<file path="config.mk">
export PLATFORM = asap7
export DESIGN_NAME = addac_collect
export DESIGN_NICKNAME = d
export VERILOG_FILES = /design/src/rtl/addac_pkg.sv /design/src/rtl/addac_outbuf.sv /design/src/rtl/addac_collect.sv
export SDC_FILE = /design/constraint.sdc
export NUM_CORES = 1
export LEC_CHECK = 0
export BUFFER_PORTS_ARGS = -buffer_cell BUFx2_ASAP7_75t_R
export CAP_MARGIN = 20
export CORE_MARGIN = 1.2
export CORE_UTILIZATION = 48
export CORNER = TC
export DETAILED_ROUTE_END_ITERATION = 10
export GPL_ROUTABILITY_DRIVEN = 0
export HOLD_SLACK_MARGIN = 10.0
export PLACE_DENSITY = 0.68
export SLEW_MARGIN = 30
export SYNTH_ARGS = -nofsm -noshare
export SYNTH_HDL_FRONTEND = slang
export SYNTH_SLANG_ARGS = --single-unit
</file>
<file path="constraint.sdc">
# times in ps, capacitances in fF
create_clock -name clk -period 321 [get_ports clk]
set_clock_uncertainty 15 [all_clocks]
set_input_delay 32.1 -clock clk [delete_from_list [all_inputs] [get_ports clk]]
set_output_delay 32.1 -clock clk [all_outputs]
set_load 1 [all_outputs]
</file>
<file path="src/rtl/addac_pkg.sv">
// Shared types and default sizing for the addac result collector.
package addac_pkg;

  typedef enum logic {IDLE, SHIFT} collect_state_t;

  localparam int unsigned ADDAC_WORD_W = 8;

endpackage

</file>
<file path="src/rtl/addac_outbuf.sv">
// One-entry valid/ready holding register; a load that cannot be accepted
// is dropped and flagged with a single-cycle overrun pulse.
module addac_outbuf #(
  parameter int unsigned WIDTH = 9
) (
  input  logic             clk,
  input  logic             rst,
  input  logic             load,
  input  logic [WIDTH-1:0] din,
  input  logic             ready,
  output logic [WIDTH-1:0] data,
  output logic             valid,
  output logic             overrun
);

  logic can_load_c;

  // Room exists when empty or when the held entry leaves this cycle.
  assign can_load_c = !valid || ready;

  always_ff @(posedge clk) begin
    if (rst) begin
      data    <= '0;
      valid   <= 1'b0;
      overrun <= 1'b0;
    end else begin
      overrun <= 1'b0;
      if (load) begin
        if (can_load_c) begin
          data  <= din;
          valid <= 1'b1;
        end else begin
          overrun <= 1'b1;
        end
      end else if (valid && ready) begin
        valid <= 1'b0;
      end
    end
  end

endmodule

</file>
<file path="src/rtl/addac_collect.sv">
// Collects the addac serial sum stream LSB-first into parallel words tagged
// with the final carry, presented through a one-entry valid/ready buffer.
module addac_collect
  import addac_pkg::*;
#(
  parameter int unsigned WIDTH = ADDAC_WORD_W,
  parameter int unsigned CNT_W = $clog2(WIDTH)
) (
  input  logic             clk,
  input  logic             rst,
  input  logic             s_in,
  input  logic             cout_in,
  input  logic             bit_valid,
  input  logic             frame_start,
  output logic [WIDTH-1:0] word_out,
  output logic             carry_out,
  output logic             word_valid,
  input  logic             word_ready,
  output logic             overrun,
  output logic             frame_err
);

  localparam int unsigned SH_W = WIDTH - 1;
  localparam logic [CNT_W-1:0] LAST = CNT_W'(WIDTH - 1);

  collect_state_t   state, state_nxt;
  logic [CNT_W-1:0] count, count_nxt;
  logic [SH_W-1:0]  shreg, shreg_nxt;
  logic             frame_err_nxt;
  logic             load_c;
  logic [WIDTH-1:0] word_c;
  logic [WIDTH:0]   buf_data;

  always_ff @(posedge clk) begin
    if (rst) begin
      state     <= IDLE;
      count     <= '0;
      shreg     <= '0;
      frame_err <= 1'b0;
    end else begin
      state     <= state_nxt;
      count     <= count_nxt;
      shreg     <= shreg_nxt;
      frame_err <= frame_err_nxt;
    end
  end

  // Next-state, bit capture and word completion.
  always_comb begin
    state_nxt     = state;
    count_nxt     = count;
    shreg_nxt     = shreg;
    frame_err_nxt = 1'b0;
    load_c        = 1'b0;
    word_c        = {s_in, shreg};
    if (bit_valid) begin
      case (state)
        IDLE: begin
          if (frame_start) begin
            shreg_nxt    = '0;
            shreg_nxt[0] = s_in;
            count_nxt    = CNT_W'(1);
            state_nxt    = SHIFT;
          end
        end
        SHIFT: begin
          if (frame_start) begin
            // Restart discards the partial word; this bit becomes bit 0.
            shreg_nxt     = '0;
            shreg_nxt[0]  = s_in;
            count_nxt     = CNT_W'(1);
            frame_err_nxt = 1'b1;
          end else if (count == LAST) begin
            load_c    = 1'b1;
            shreg_nxt = '0;
            count_nxt = '0;
            state_nxt = IDLE;
          end else begin
            shreg_nxt[count] = s_in;
            count_nxt        = count + CNT_W'(1);
          end
        end
        default: state_nxt = IDLE;
      endcase
    end
  end

  addac_outbuf #(
    .WIDTH (WIDTH + 1)
  ) u_outbuf (
    .clk     (clk),
    .rst     (rst),
    .load    (load_c),
    .din     ({cout_in, word_c}),
    .ready   (word_ready),
    .data    (buf_data),
    .valid   (word_valid),
    .overrun (overrun)
  );

  assign word_out  = buf_data[WIDTH-1:0];
  assign carry_out = buf_data[WIDTH];

endmodule
</file>
# Word-level counts from Yosys, hierarchy flattened
# Index checks and enable logic that the tools add are counted.
# W data, S select, Z words.
[op_classes]
eq_ne = 3
order_cmp = 2
n_reduce_logical = 10
bitwise = 3
n_mux = 23
addsub = 1
[op_table]
columns = ["cell", "n"]
rows = [
  ["$mux W7", 3],
  ["$pmux W7 S2", 1],
  ["$mux W1", 12],
  ["$mux W3", 3],
  ["$bwmux W7", 1],
  ["$pmux W3 S2", 1],
  ["$reduce_and A2 Y1", 3],
  ["$lt A3 B4 Y1 const B", 1],
  ["$add A3 B1 Y3 const B", 1],
  ["$demux W1 S3", 1],
  ["$eq A3 B3 Y1 const B", 1],
  ["$ge A3 B1 Y1 const B", 1],
  ["$not A1 Y1", 3],
  ["$reduce_or A3 Y1", 1],
  ["$logic_and A1 B1 Y1", 2],
  ["$ne A2 B1 Y1 const B", 1],
  ["$ne A2 B2 Y1 const B", 1],
  ["$pmux W1 S2", 1],
  ["$reduce_bool A2 Y1", 1],
  ["$reduce_or A2 Y1", 1],
  ["$logic_not A1 Y1", 1],
  ["$logic_or A1 B1 Y1", 1],
]
[word_totals]
out_inout_bits = 12
word_cells = 49
in_bits = 7
ff_bits = 23

# Depth between registers and ports, before layout
# Gate-level depths: netlist of run 1.
[depth]
depth_word = 8
mapped_depth = 7
mapped_depth_nobuf = 4

# Cells and area by module
# A second synthesis of run 1 with hierarchy kept.
[unflattened]
hier_cells = 129
area_unflattened_um2 = 16.140
[by_module_without_submodules]
columns = ["mod", "instances", "cells_each", "area_each_um2", "seq_area_each_um2"]
rows = [
  ["addac_collect", 1, 82, 9.958, 3.499],
  ["addac_outbuf", 1, 47, 6.182, 3.208],
]

# Least setup slack after synthesis of run 1
# No wires, ideal clock.
[synth_path]
kind = "reg-to-reg"
startpoint = "register state"
endpoint = "register u_outbuf.data[7]"
n_path_buf = 3
path_slack_ps = 52.7
setup_time_ps = 20.1
arrival_time_ps = 233.2
t_required_ps = 285.9
path_stages_with_launch = 8
cell_sequence = "DFFHQNx1 BUFx6f OR4x1 OR4x1 BUFx6f BUFx12f NAND2x1 OA211x2"
[synth_via]
elab_chain_len = 3
[synth_lines]
columns = ["element", "line", "text"]
rows = [
  ["start: declaration", "addac_collect.sv:26", "collect_state_t state, state_nxt;"],
  ["start signal: assignment", "addac_collect.sv:41", "state <= state_nxt;"],
  ["$mux W1", "addac_collect.sv:57", "case (state)"],
  ["$mux W1", "addac_collect.sv:56", "if (bit_valid) begin"],
  ["$reduce_and A2 Y1 (no line)", "-", ""],
  ["end signal: assignment", "addac_outbuf.sv:30", "data <= din;"],
  ["end: declaration", "addac_outbuf.sv:11", "output logic [WIDTH-1:0] data,"],
]
# No other way between the ends.
# A chain may end at the register's enable or synchronous reset.

# Final worst setup path of run 1
[layout_path]
startpoint = "register count[2]"
endpoint = "register u_outbuf.data[5]"
[layout_via]
elab_chain_len = 6
[layout_lines]
columns = ["element", "line", "text"]
rows = [
  ["start: declaration", "addac_collect.sv:27", "logic [CNT_W-1:0] count, count_nxt;"],
  ["start signal: assignment", "addac_collect.sv:42", "count <= count_nxt;"],
  ["$eq A3 B3 Y1", "addac_collect.sv:73", "end else if (count == LAST) begin"],
  ["$mux W1", "addac_collect.sv:73", ""],
  ["$mux W1", "addac_collect.sv:67", "if (frame_start) begin"],
  ["$mux W1", "addac_collect.sv:57", ""],
  ["$mux W1", "addac_collect.sv:56", ""],
  ["$reduce_and A2 Y1 (no line)", "-", ""],
]
# No other way between the ends.

==> impl_results.md, run 1 <==
- Final total negative setup slack: 0 ps
- Critical path required time: 343 ps
- Share of cells above drive strength 1: 0.391
- Outcome: completed
- Worst slack at placement: 58.9 ps
- Switching pwr: 0.0000352 W
- Effective utilization at floorplan: 0.505
- Static power due to leakage: 17.7 nW
- Beginning of the worst register-to-register path: count[2]$_SDFFE_PP0P_
- Last element of the critical path: u_outbuf.data[5]$_SDFFE_PP0P_
- Sinks on Clock Net: 23
- Net Count, Synth: 141
- Number of setup buffers added after CTS: 0
- Antenna fix cells: 0
- Sequential element share of the synthesized area: 0.401
- Largest cells by area after synthesis: DFFHQNx1 40%, OA211x2 7.7%, INVx1 7.1%
- Internal power contribution: 0.000105 W
- Highest metal layer with signal wires: M5
- Worst min path class: in -> reg
- Reg2reg path depth: 4
- MaxCap Viol Count: 0
- Clock tree buffer depth: 2
- Proportion of netlist area held by the largest area contributor: 0.401
- Die Height: 8.30 um
- # port buffers: 18
- DR WL M4: 23 um
- Synthesis Warnings: 1
- Element type at the critical path start: flip-flop
- Vias after detailed routing: 1,210
- Endpoint class of the critical path: flip-flop
- Count of routing violations after the opening detailed-route iteration: 36
- Switching Share: 0.251
- Average wire per standard cell: 1.40 um
- Post-synthesis register bit count: 23
- Clock share of power: 0.268
- # setup viols final: 0
- Number of cells upsized or downsized after cts: 0
- Unrepaired setup endpoints after global routing: false
- Area taken by flip-flops and latches: 6.71 um2
- Crit path max fanout: 18
- H-tree levels: 1
- Total CTS buffers: 3
- Worst slew slack as a fraction of its limit: 0.713
- Cell count after synthesis: 134
- # IOs: 19
- Max frequency: 3980 MHz
- Area added between synthesis and finish: 17.1%
- Total length of routed M3 wires: 140 um
- Wire length of the first global-routing pass: 487 um
- Via density: 5.96
- Via count of the first global-routing pass: 1,145
- M2 wire length: 107 um
- Post-CTS Hold Buffers: 9
- Final Hold Vio Count: 0
- Prevailing post-synth register cell: DFFHQNx1
- Worst-case vdd ir drop: 4.41 mV
- Worst setup startpoint: count[2]$_SDFFE_PP0P_
- Synthesized area divided by synthesized cell count: 0.125 um2
- Sequential group share of total power: 0.611
- Routed Wire Length: 284 um
- Post-synthesis instance area: 16.7 um2
- Final critical path time including I/O delays and setup: 251 ps
- Clock network latency to the later pin of the worst-skew pair: 48 ps
- Post-route clock period utilization: 0.783
- Post-DP HPWL: 211 um
- Distinct cell type count of the synthesized netlist: 26
- Type of the setup path with the least slack: reg -> reg
- Dominant cell by count in the synthesized netlist: INVx1
- Reg-to-reg critical path endpoint: u_outbuf.data[5]$_SDFFE_PP0P_
- Final Worst Setup Slack: 69.6 ps
- Core Rows: 21
- Commonest cells post-synth: 27 x INVx1, 23 x DFFHQNx1, 11 x NAND2x1, 11 x OA211x2, 9 x NOR2x1
- TritonCTS clock tree: built
- DRC: 0
- Pwr dens: 7170 mW/mm2
- Reg clk slew, reported paths: 37 ps
- Arrival time of data at the critical path endpoint: 274 ps
- Maximum number of pins on one net before global-route repair: 19
- Number of detailed-routing iterations run before antenna repair: 3
- CTS root buffer: BUFx2
- Overall routing resource usage: 0.0542
- Cell accounting for the most synthesized area: DFFHQNx1
- Die outline area: 68.9 um2
- Slew @ Worst Pin: 91.9 ps
- Horizontal extent of the die: 8.30 um
- Layout filler cell count: 179
- Total area of multi-input combinational cells: 7.63 um2
- Async set-or-reset flop fraction in the synthesized netlist: 0
- Worst reg-to-reg setup slack: 70 ps
- Area inside the core boundary: 33.1 um2
- GRT overflow: 0
- Fin. max-slew vios: 0
- Number of nets with antenna violations after routing: 0
- Relative contribution of combinational cells to total power: 0.121
- Nets: 169
-- routing by layer --
layer  up-vias  GRT usage
M7           -          0
M6           0          0
M5           0     0.0263
M4          16     0.0175
M3          70      0.107
M2         622      0.114
M1         502          -
-- sequential cells by signal (all words and copies together), names as in the netlist --
signal,cells
count,3
u_outbuf.valid,1
u_outbuf.overrun,1
shreg,7
state,1
frame_err,1
u_outbuf.data,9
-- critical path, stage by stage, from the launching register on --
cell	delay, ps
DFFHQNx1	92
OR4x1	49
BUFx3	36
NAND2x1	17
OA211x2	28
-- worst min-delay path by stage --
| stage | startpoint | to | slack (ps) | cells after the start |
|---|---|---|---|---|
| after floorplan | word_ready | u_outbuf.valid$_SDFFE_PP0P_ | 33 | 2 |
| after global placement | rst | u_outbuf.valid$_SDFFE_PP0P_ | 49 | 2 |
| after detailed placement | rst | u_outbuf.valid$_SDFFE_PP0P_ | 50 | 2 |
| after CTS | cout_in | u_outbuf.data[8]$_SDFFE_PP0P_ | 10 | 3 |
| after global routing | s_in | u_outbuf.data[7]$_SDFFE_PP0P_ | 16 | 3 |
| final | word_ready | u_outbuf.overrun$_SDFF_PP0_ | 20 | 5 |
-- power by group through the flow --
stage          clock network (W)  registers (W)  logic (W)
6_report               0.0000375      0.0000857  0.0000170
5_1_grt                0.0000409      0.0000857  0.0000179
4_1_cts                0.0000384      0.0000857  0.0000168
3_5_place_dp                   0      0.0000896  0.0000151
3_3_place_gp                   0      0.0000896  0.0000150
2_1_floorplan                  0      0.0000896  0.0000125
-- layout make-up --
| type | count | share of cell area |
|---|---|---|
| multi-input combinational | 73 | 0.390 |
| inverter | 28 | 0.0633 |
| sequential | 23 | 0.343 |
| tap | 42 | 0.0626 |
| timing repair buffer | 33 | 0.127 |
| clock buffer | 4 | 0.0149 |
-- stage by stage --
step           instances  utilization  power (W)  cell area (um2)  hold WS (ps)
6_report             203        0.592   0.000140             19.6          19.6
5_1_grt              203        0.592   0.000145             19.6          15.7
4_1_cts              202        0.590   0.000141             19.5          10.5
3_5_place_dp         189        0.561   0.000105             18.5          49.8
3_3_place_gp         189        0.561   0.000105             18.5          49.0
2_1_floorplan        134            -   0.000102             16.7          32.5
-- placed cells by master (no fill, tap or decap) --
master and instances:
BUFx2 32, INVx1 27, DFFHQNx1 23, NAND2x1 11, OA211x2 11, NOR2x1 9, AND3x1 5, AND4x1 5
BUFx3 5, OR4x1 4, OR3x1 4, AND2x2 4, OAI21x1 3, AO21x1 3, OA33x2 3, XOR2x2 2
AO33x2 2, AOI211x1 1, INVx2 1, OA21x2 1, AO32x1 1, OR5x1 1, OR2x2 1, AOI21x1 1
XNOR2x2 1
-- cell families after synthesis --
kind of cell,count (synthesis),share of synthesized area
simple gates,44,0.240
flops,23,0.401
buf+inv,38,0.142
compound gates,26,0.188
xor+xnor,3,0.0288
(Power assumes the default switching activity.)
==> run 2, diff against run 1 <==
==> constraint.sdc (replaced) <==
# times in ps, capacitances in fF
create_clock -name clk -period 264 [get_ports clk]
set_clock_uncertainty 15 [all_clocks]
set_input_delay 26.4 -clock clk [delete_from_list [all_inputs] [get_ports clk]]
set_output_delay 26.4 -clock clk [all_outputs]
set_load 1 [all_outputs]
==> impl_results.md, run 2 (synthesized netlist as in run 1, its figures left out) <==
- Outcome: completed
- Area of placed instances: 18.9 um2
- Final Instance Count excl. Fillers: 204
- Worst slack at placement: 23.9 ps
- Cell at the slowest stage of the critical path: DFFHQNx1
- Number of detailed-routing iterations run before antenna repair: 4
- Share of cells above drive strength 1: 0.395
- Critical path required time: 298 ps
- Effective utilization at floorplan: 0.505
- Number of buffer and inverter instances along the worst setup path: 0
- Vias after detailed routing: 1,217
- Die outline area: 68.9 um2
- Worst-case vdd ir drop: 4.17 mV
- Worst slew slack as a fraction of its limit: 0.714
- # setup viols final: 0
- Post-route clock period utilization: 0.934
- Slew @ Worst Pin: 91.5 ps
- Number of cells upsized or downsized after cts: 0
- Sequential group share of total power: 0.608
- Element type at the critical path start: flip-flop
- Final Worst Setup Slack: 17.6 ps
- Via count of the first global-routing pass: 1,177
- Reg clk slew, reported paths: 38 ps
- Area inside the core boundary: 33.1 um2
- MaxCap Viol Count: 0
- Endpoint class of the critical path: flip-flop
- Switching Share: 0.252
- Placed cell count: 192
- Area added between synthesis and finish: 18.1%
- Relative contribution of combinational cells to total power: 0.124
- Arrival time of data at the critical path endpoint: 281 ps
- Number of nets with antenna violations after routing: 0
- # IOs: 19
- Unrepaired setup endpoints after global routing: false
- Pwr dens: 8680 mW/mm2
- Wire length of the first global-routing pass: 491 um
- Clock share of power: 0.268
- Post-DP HPWL: 217 um
- Crit-path leading delay family: flip-flops
- H-tree levels: 1
- Largest register FFs: 9
- Fin. max-slew vios: 0
- Worst Hold Margin: 12.0 ps
- DRC: 0
- Sinks on Clock Net: 23
- Core Rows: 21
- Worst min path class: in -> reg
- Horizontal extent of the die: 8.30 um
- Final Hold Vio Count: 0
- Type of the setup path with the least slack: reg -> reg
- Post-layout instance area: 19.7 um2
- Highest cell delay on the worst timing path: 93 ps
- Crit path max fanout: 11
- Biggest registers after layout: u_outbuf.data (9), shreg (7), count (3)
- GRT overflow: 0
- Average wire per standard cell: 1.43 um
- Final critical path time including I/O delays and setup: 246 ps
- Most common cell after layout, fill and taps aside: BUFx2
- Maximum number of pins on one net before global-route repair: 19
- Clock tree buffer depth: 2
- Clock network latency to the later pin of the worst-skew pair: 48 ps
- Power after layout: 0.000171 W
- CTS root buffer: BUFx2
- Total CTS buffers: 3
- Overall routing resource usage: 0.0545
- # port buffers: 18
- Internal power contribution: 0.000128 W
- Antenna fix cells: 0
- Static power due to leakage: 18.1 nW
- Max frequency: 4060 MHz
- Largest reg by FF count: u_outbuf.data
- Nets: 170
- Routed Wire Length: 291 um
- Highest-count cells in the layout ignoring fill and taps: 30 x BUFx2, 27 x INVx1, 23 x DFFHQNx1
- Count of routing violations after the opening detailed-route iteration: 51
- Cells traversed along the worst timing path: XOR2x2, OR4x1, AO33x2, AND2x2
- Die Height: 8.30 um
- TritonCTS clock tree: built
- Via density: 5.97
- Switching pwr: 0.0000431 W
run 2: timing repair:
action,in CTS,in global routing
hold endpoints to repair,13,0
setup buffers,0,0
hold buffers,8,0
run 2: worst paths after layout:
check | cells after the start | start | slack (ps) | endpoint
max | 4 | count[2]$_SDFFE_PP0P_ | 18 | shreg[2]$_SDFFE_PP0P_
min | 4 | frame_start | 12 | shreg[0]$_SDFFE_PP0P_
max reg2reg | 4 | count[2]$_SDFFE_PP0P_ | 18 | shreg[2]$_SDFFE_PP0P_
min reg2reg | 2 | shreg[5]$_SDFFE_PP0P_ | 49 | shreg[5]$_SDFFE_PP0P_
run 2: tightest hold or removal path: stages:
cell     delay (ps)
BUFx2            15
BUFx3            23
OAI21x1          10
AO21x1           20
run 2: through the flow:
step,utilization,setup TNS (ps)
after floorplan,-,-2.77
after global placement,0.571,0
after detailed placement,0.571,0
after CTS,0.597,0
after global routing,0.597,0
final,0.597,0
run 2: cell type report:
class	instances	area, um2
inverter	28	1.24
timing repair buffer	34	2.65
sequential	23	6.71
fill	204	13.3
tap	42	1.22
multi-input combinational	73	7.63
clock buffer	4	0.292
run 2: per-layer routing:
metal,GRT usage,wire [um],share of wire,up-vias
M6,0,0,0,0
M4,0.0181,22,0.076,13
M7,0,0,0,-
M3,0.111,144,0.49,65
M2,0.117,113,0.39,635
M5,0.0201,10,0.034,0
M1,-,-,-,504
run 2: power by group through the flow:
stage          logic [W]  registers (W)  clock network, W
2_1_floorplan  0.0000153       0.000109                 0
3_3_place_gp   0.0000192       0.000109                 0
3_5_place_dp   0.0000194       0.000109                 0
4_1_cts        0.0000212       0.000104         0.0000464
5_1_grt        0.0000224       0.000104         0.0000496
6_report       0.0000212       0.000104         0.0000460
==> run 3, diff against run 2 <==
--- a/config.mk
+++ b/config.mk
@@ -7,6 +7,7 @@
 export LEC_CHECK = 0
 export BUFFER_PORTS_ARGS = -buffer_cell BUFx2_ASAP7_75t_R
 export CAP_MARGIN = 20
+export CORE_ASPECT_RATIO = 1.25
 export CORE_MARGIN = 1.2
 export CORE_UTILIZATION = 48
 export CORNER = TC
@@ -14,7 +15,6 @@
 export GPL_ROUTABILITY_DRIVEN = 0
 export HOLD_SLACK_MARGIN = 10.0
 export PLACE_DENSITY = 0.68
-export SLEW_MARGIN = 30
 export SYNTH_ARGS = -nofsm -noshare
 export SYNTH_HDL_FRONTEND = slang
 export SYNTH_SLANG_ARGS = --single-unit
==> impl_results.md, run 3 (synthesized netlist as in run 1, its figures left out) <==
- Fin. max-slew vios: 0
- Horizontal extent of the die: 7.68 um
- Final Hold Vio Count: 0
- Clock network latency to the later pin of the worst-skew pair: 47 ps
- Unrepaired setup endpoints after global routing: false
- Layout filler cell count: 190
- Endpoint class of the critical path: flip-flop
- Area of placed instances: 19.0 um2
- Share of cells above drive strength 1: 0.395
- Worst min path class: in -> reg
- Final Instance Count excl. Fillers: 208
- Static power due to leakage: 18.2 nW
- Total CTS buffers: 3
- Via count of the first global-routing pass: 1,138
- Die Height: 9.00 um
- Area added between synthesis and finish: 18.8%
- # IOs: 19
- TritonCTS clock tree: built
- Area inside the core boundary: 32.2 um2
- Post-DP HPWL: 218 um
- Highest-count cells in the layout ignoring fill and taps: 30 x BUFx2, 27 x INVx1, 23 x DFFHQNx1
- Most common cell after layout, fill and taps aside: BUFx2
- Largest reg by FF count: u_outbuf.data
- Util after Layout: 0.617
- Overall routing resource usage: 0.0538
- Worst Hold Margin: 13.4 ps
- Element type at the critical path start: flip-flop
- CTS root buffer: BUFx2
- Post-layout instance area: 19.9 um2
- Die outline area: 69.1 um2
- H-tree levels: 1
- Number of detailed-routing iterations run before antenna repair: 2
- Vias after detailed routing: 1,221
- Count of routing violations after the opening detailed-route iteration: 40
- Post-route clock period utilization: 0.922
- Post-CTS Hold Buffers: 8
- Slew @ Worst Pin: 68.7 ps
- Routed Wire Length: 292 um
- Antenna fix cells: 0
- Outcome: completed
- Core Rows: 23
- M2 wire length: 109 um
- Crit path max fanout: 18
- Largest register FFs: 9
- Number of setup buffers added after CTS: 0
- MaxCap Viol Count: 0
- Total length of routed M3 wires: 156 um
- Worst slew slack as a fraction of its limit: 0.785
- Worst-case vdd ir drop: 4.37 mV
- Biggest registers after layout: u_outbuf.data (9), shreg (7), count (3)
- Arrival time of data at the critical path endpoint: 265 ps
- # port buffers: 18
- # setup viols final: 0
- Type of the setup path with the least slack: reg -> reg
- Wire length of the first global-routing pass: 480 um
- Final critical path time including I/O delays and setup: 243 ps
- GRT overflow: 0
- Highest metal layer with signal wires: M5
- Placed cell count: 196
- Pwr dens: 8540 mW/mm2
- Number of nets with antenna violations after routing: 0
- Maximum number of pins on one net before global-route repair: 19
- DRC: 0
- Max frequency: 4110 MHz
- Effective utilization at floorplan: 0.519
- Sinks on Clock Net: 23
- Average wire per standard cell: 1.40 um
- Number of cells upsized or downsized after cts: 0
- Reg clk slew, reported paths: 36 ps
- DR WL M4: 18 um
- Nets: 170
- Via density: 5.87
- Critical path required time: 285 ps
- Clock tree buffer depth: 2
[run 3: cell counts in the layout (fill, tap and decap cells not counted)]
No cell type changed its count.
[run 3: area by class of cell]
class / count / area, um2 / share of cell area
Clock buffer: 4 / 0.292 / 0.0147
Inverter: 28 / 1.24 / 0.0624
Multi-Input combinational cell: 73 / 7.63 / 0.384
Sequential cell: 23 / 6.71 / 0.338
Tap cell: 46 / 1.34 / 0.0675
Timing Repair Buffer: 34 / 2.65 / 0.134
[run 3: path summary, 6_finish.rpt]
kind	from	endpoint	slack, ps	cells after the start
worst max-delay path	state$_SDFFE_PP0P_	u_outbuf.data[0]$_SDFFE_PP0P_	21	5
worst min-delay path	frame_start	shreg[0]$_SDFFE_PP0P_	13	4
worst max register to register	state$_SDFFE_PP0P_	u_outbuf.data[0]$_SDFFE_PP0P_	21	5
worst min register to register	shreg[5]$_SDFFE_PP0P_	shreg[5]$_SDFFE_PP0P_	51	2
[run 3: metal layers]
metal,vias to the layer above,global-route usage
M5,0,0.0137
M3,51,0.123
M1,504,-
M6,0,0
M7,-,0
M4,11,0.0151
M2,655,0.107
[run 3: report_power, final]
| group | switching, W | leakage, nW | total [W] | internal (W) |
|---|---|---|---|---|
| sequential | 0.000000555 | 5.05 | 0.000104 | 0.000104 |
| clock | 0.0000290 | 0.273 | 0.0000445 | 0.0000155 |
| combinational | 0.0000122 | 12.8 | 0.0000210 | 0.00000881 |
| total | 0.0000417 | 18.2 | 0.000170 | 0.000128 |
[run 3: worst max-delay path: stages, from the launching register on]
cell	delay (ps)
DFFHQNx1	59
OR4x1	45
OR4x1	41
BUFx6f	27
NAND2x1	14
OA211x2	28
[run 3: stage by stage]
step / TNS (ps) / setup slack, ps / power, W
after global routing: 0 / 14.7 / 0.000175
after floorplan: -2.77 / -2.77 / 0.000124
final: 0 / 20.6 / 0.000170
after global placement: 0 / 29.7 / 0.000128
after CTS: 0 / 21.4 / 0.000171
after detailed placement: 0 / 25.0 / 0.000128
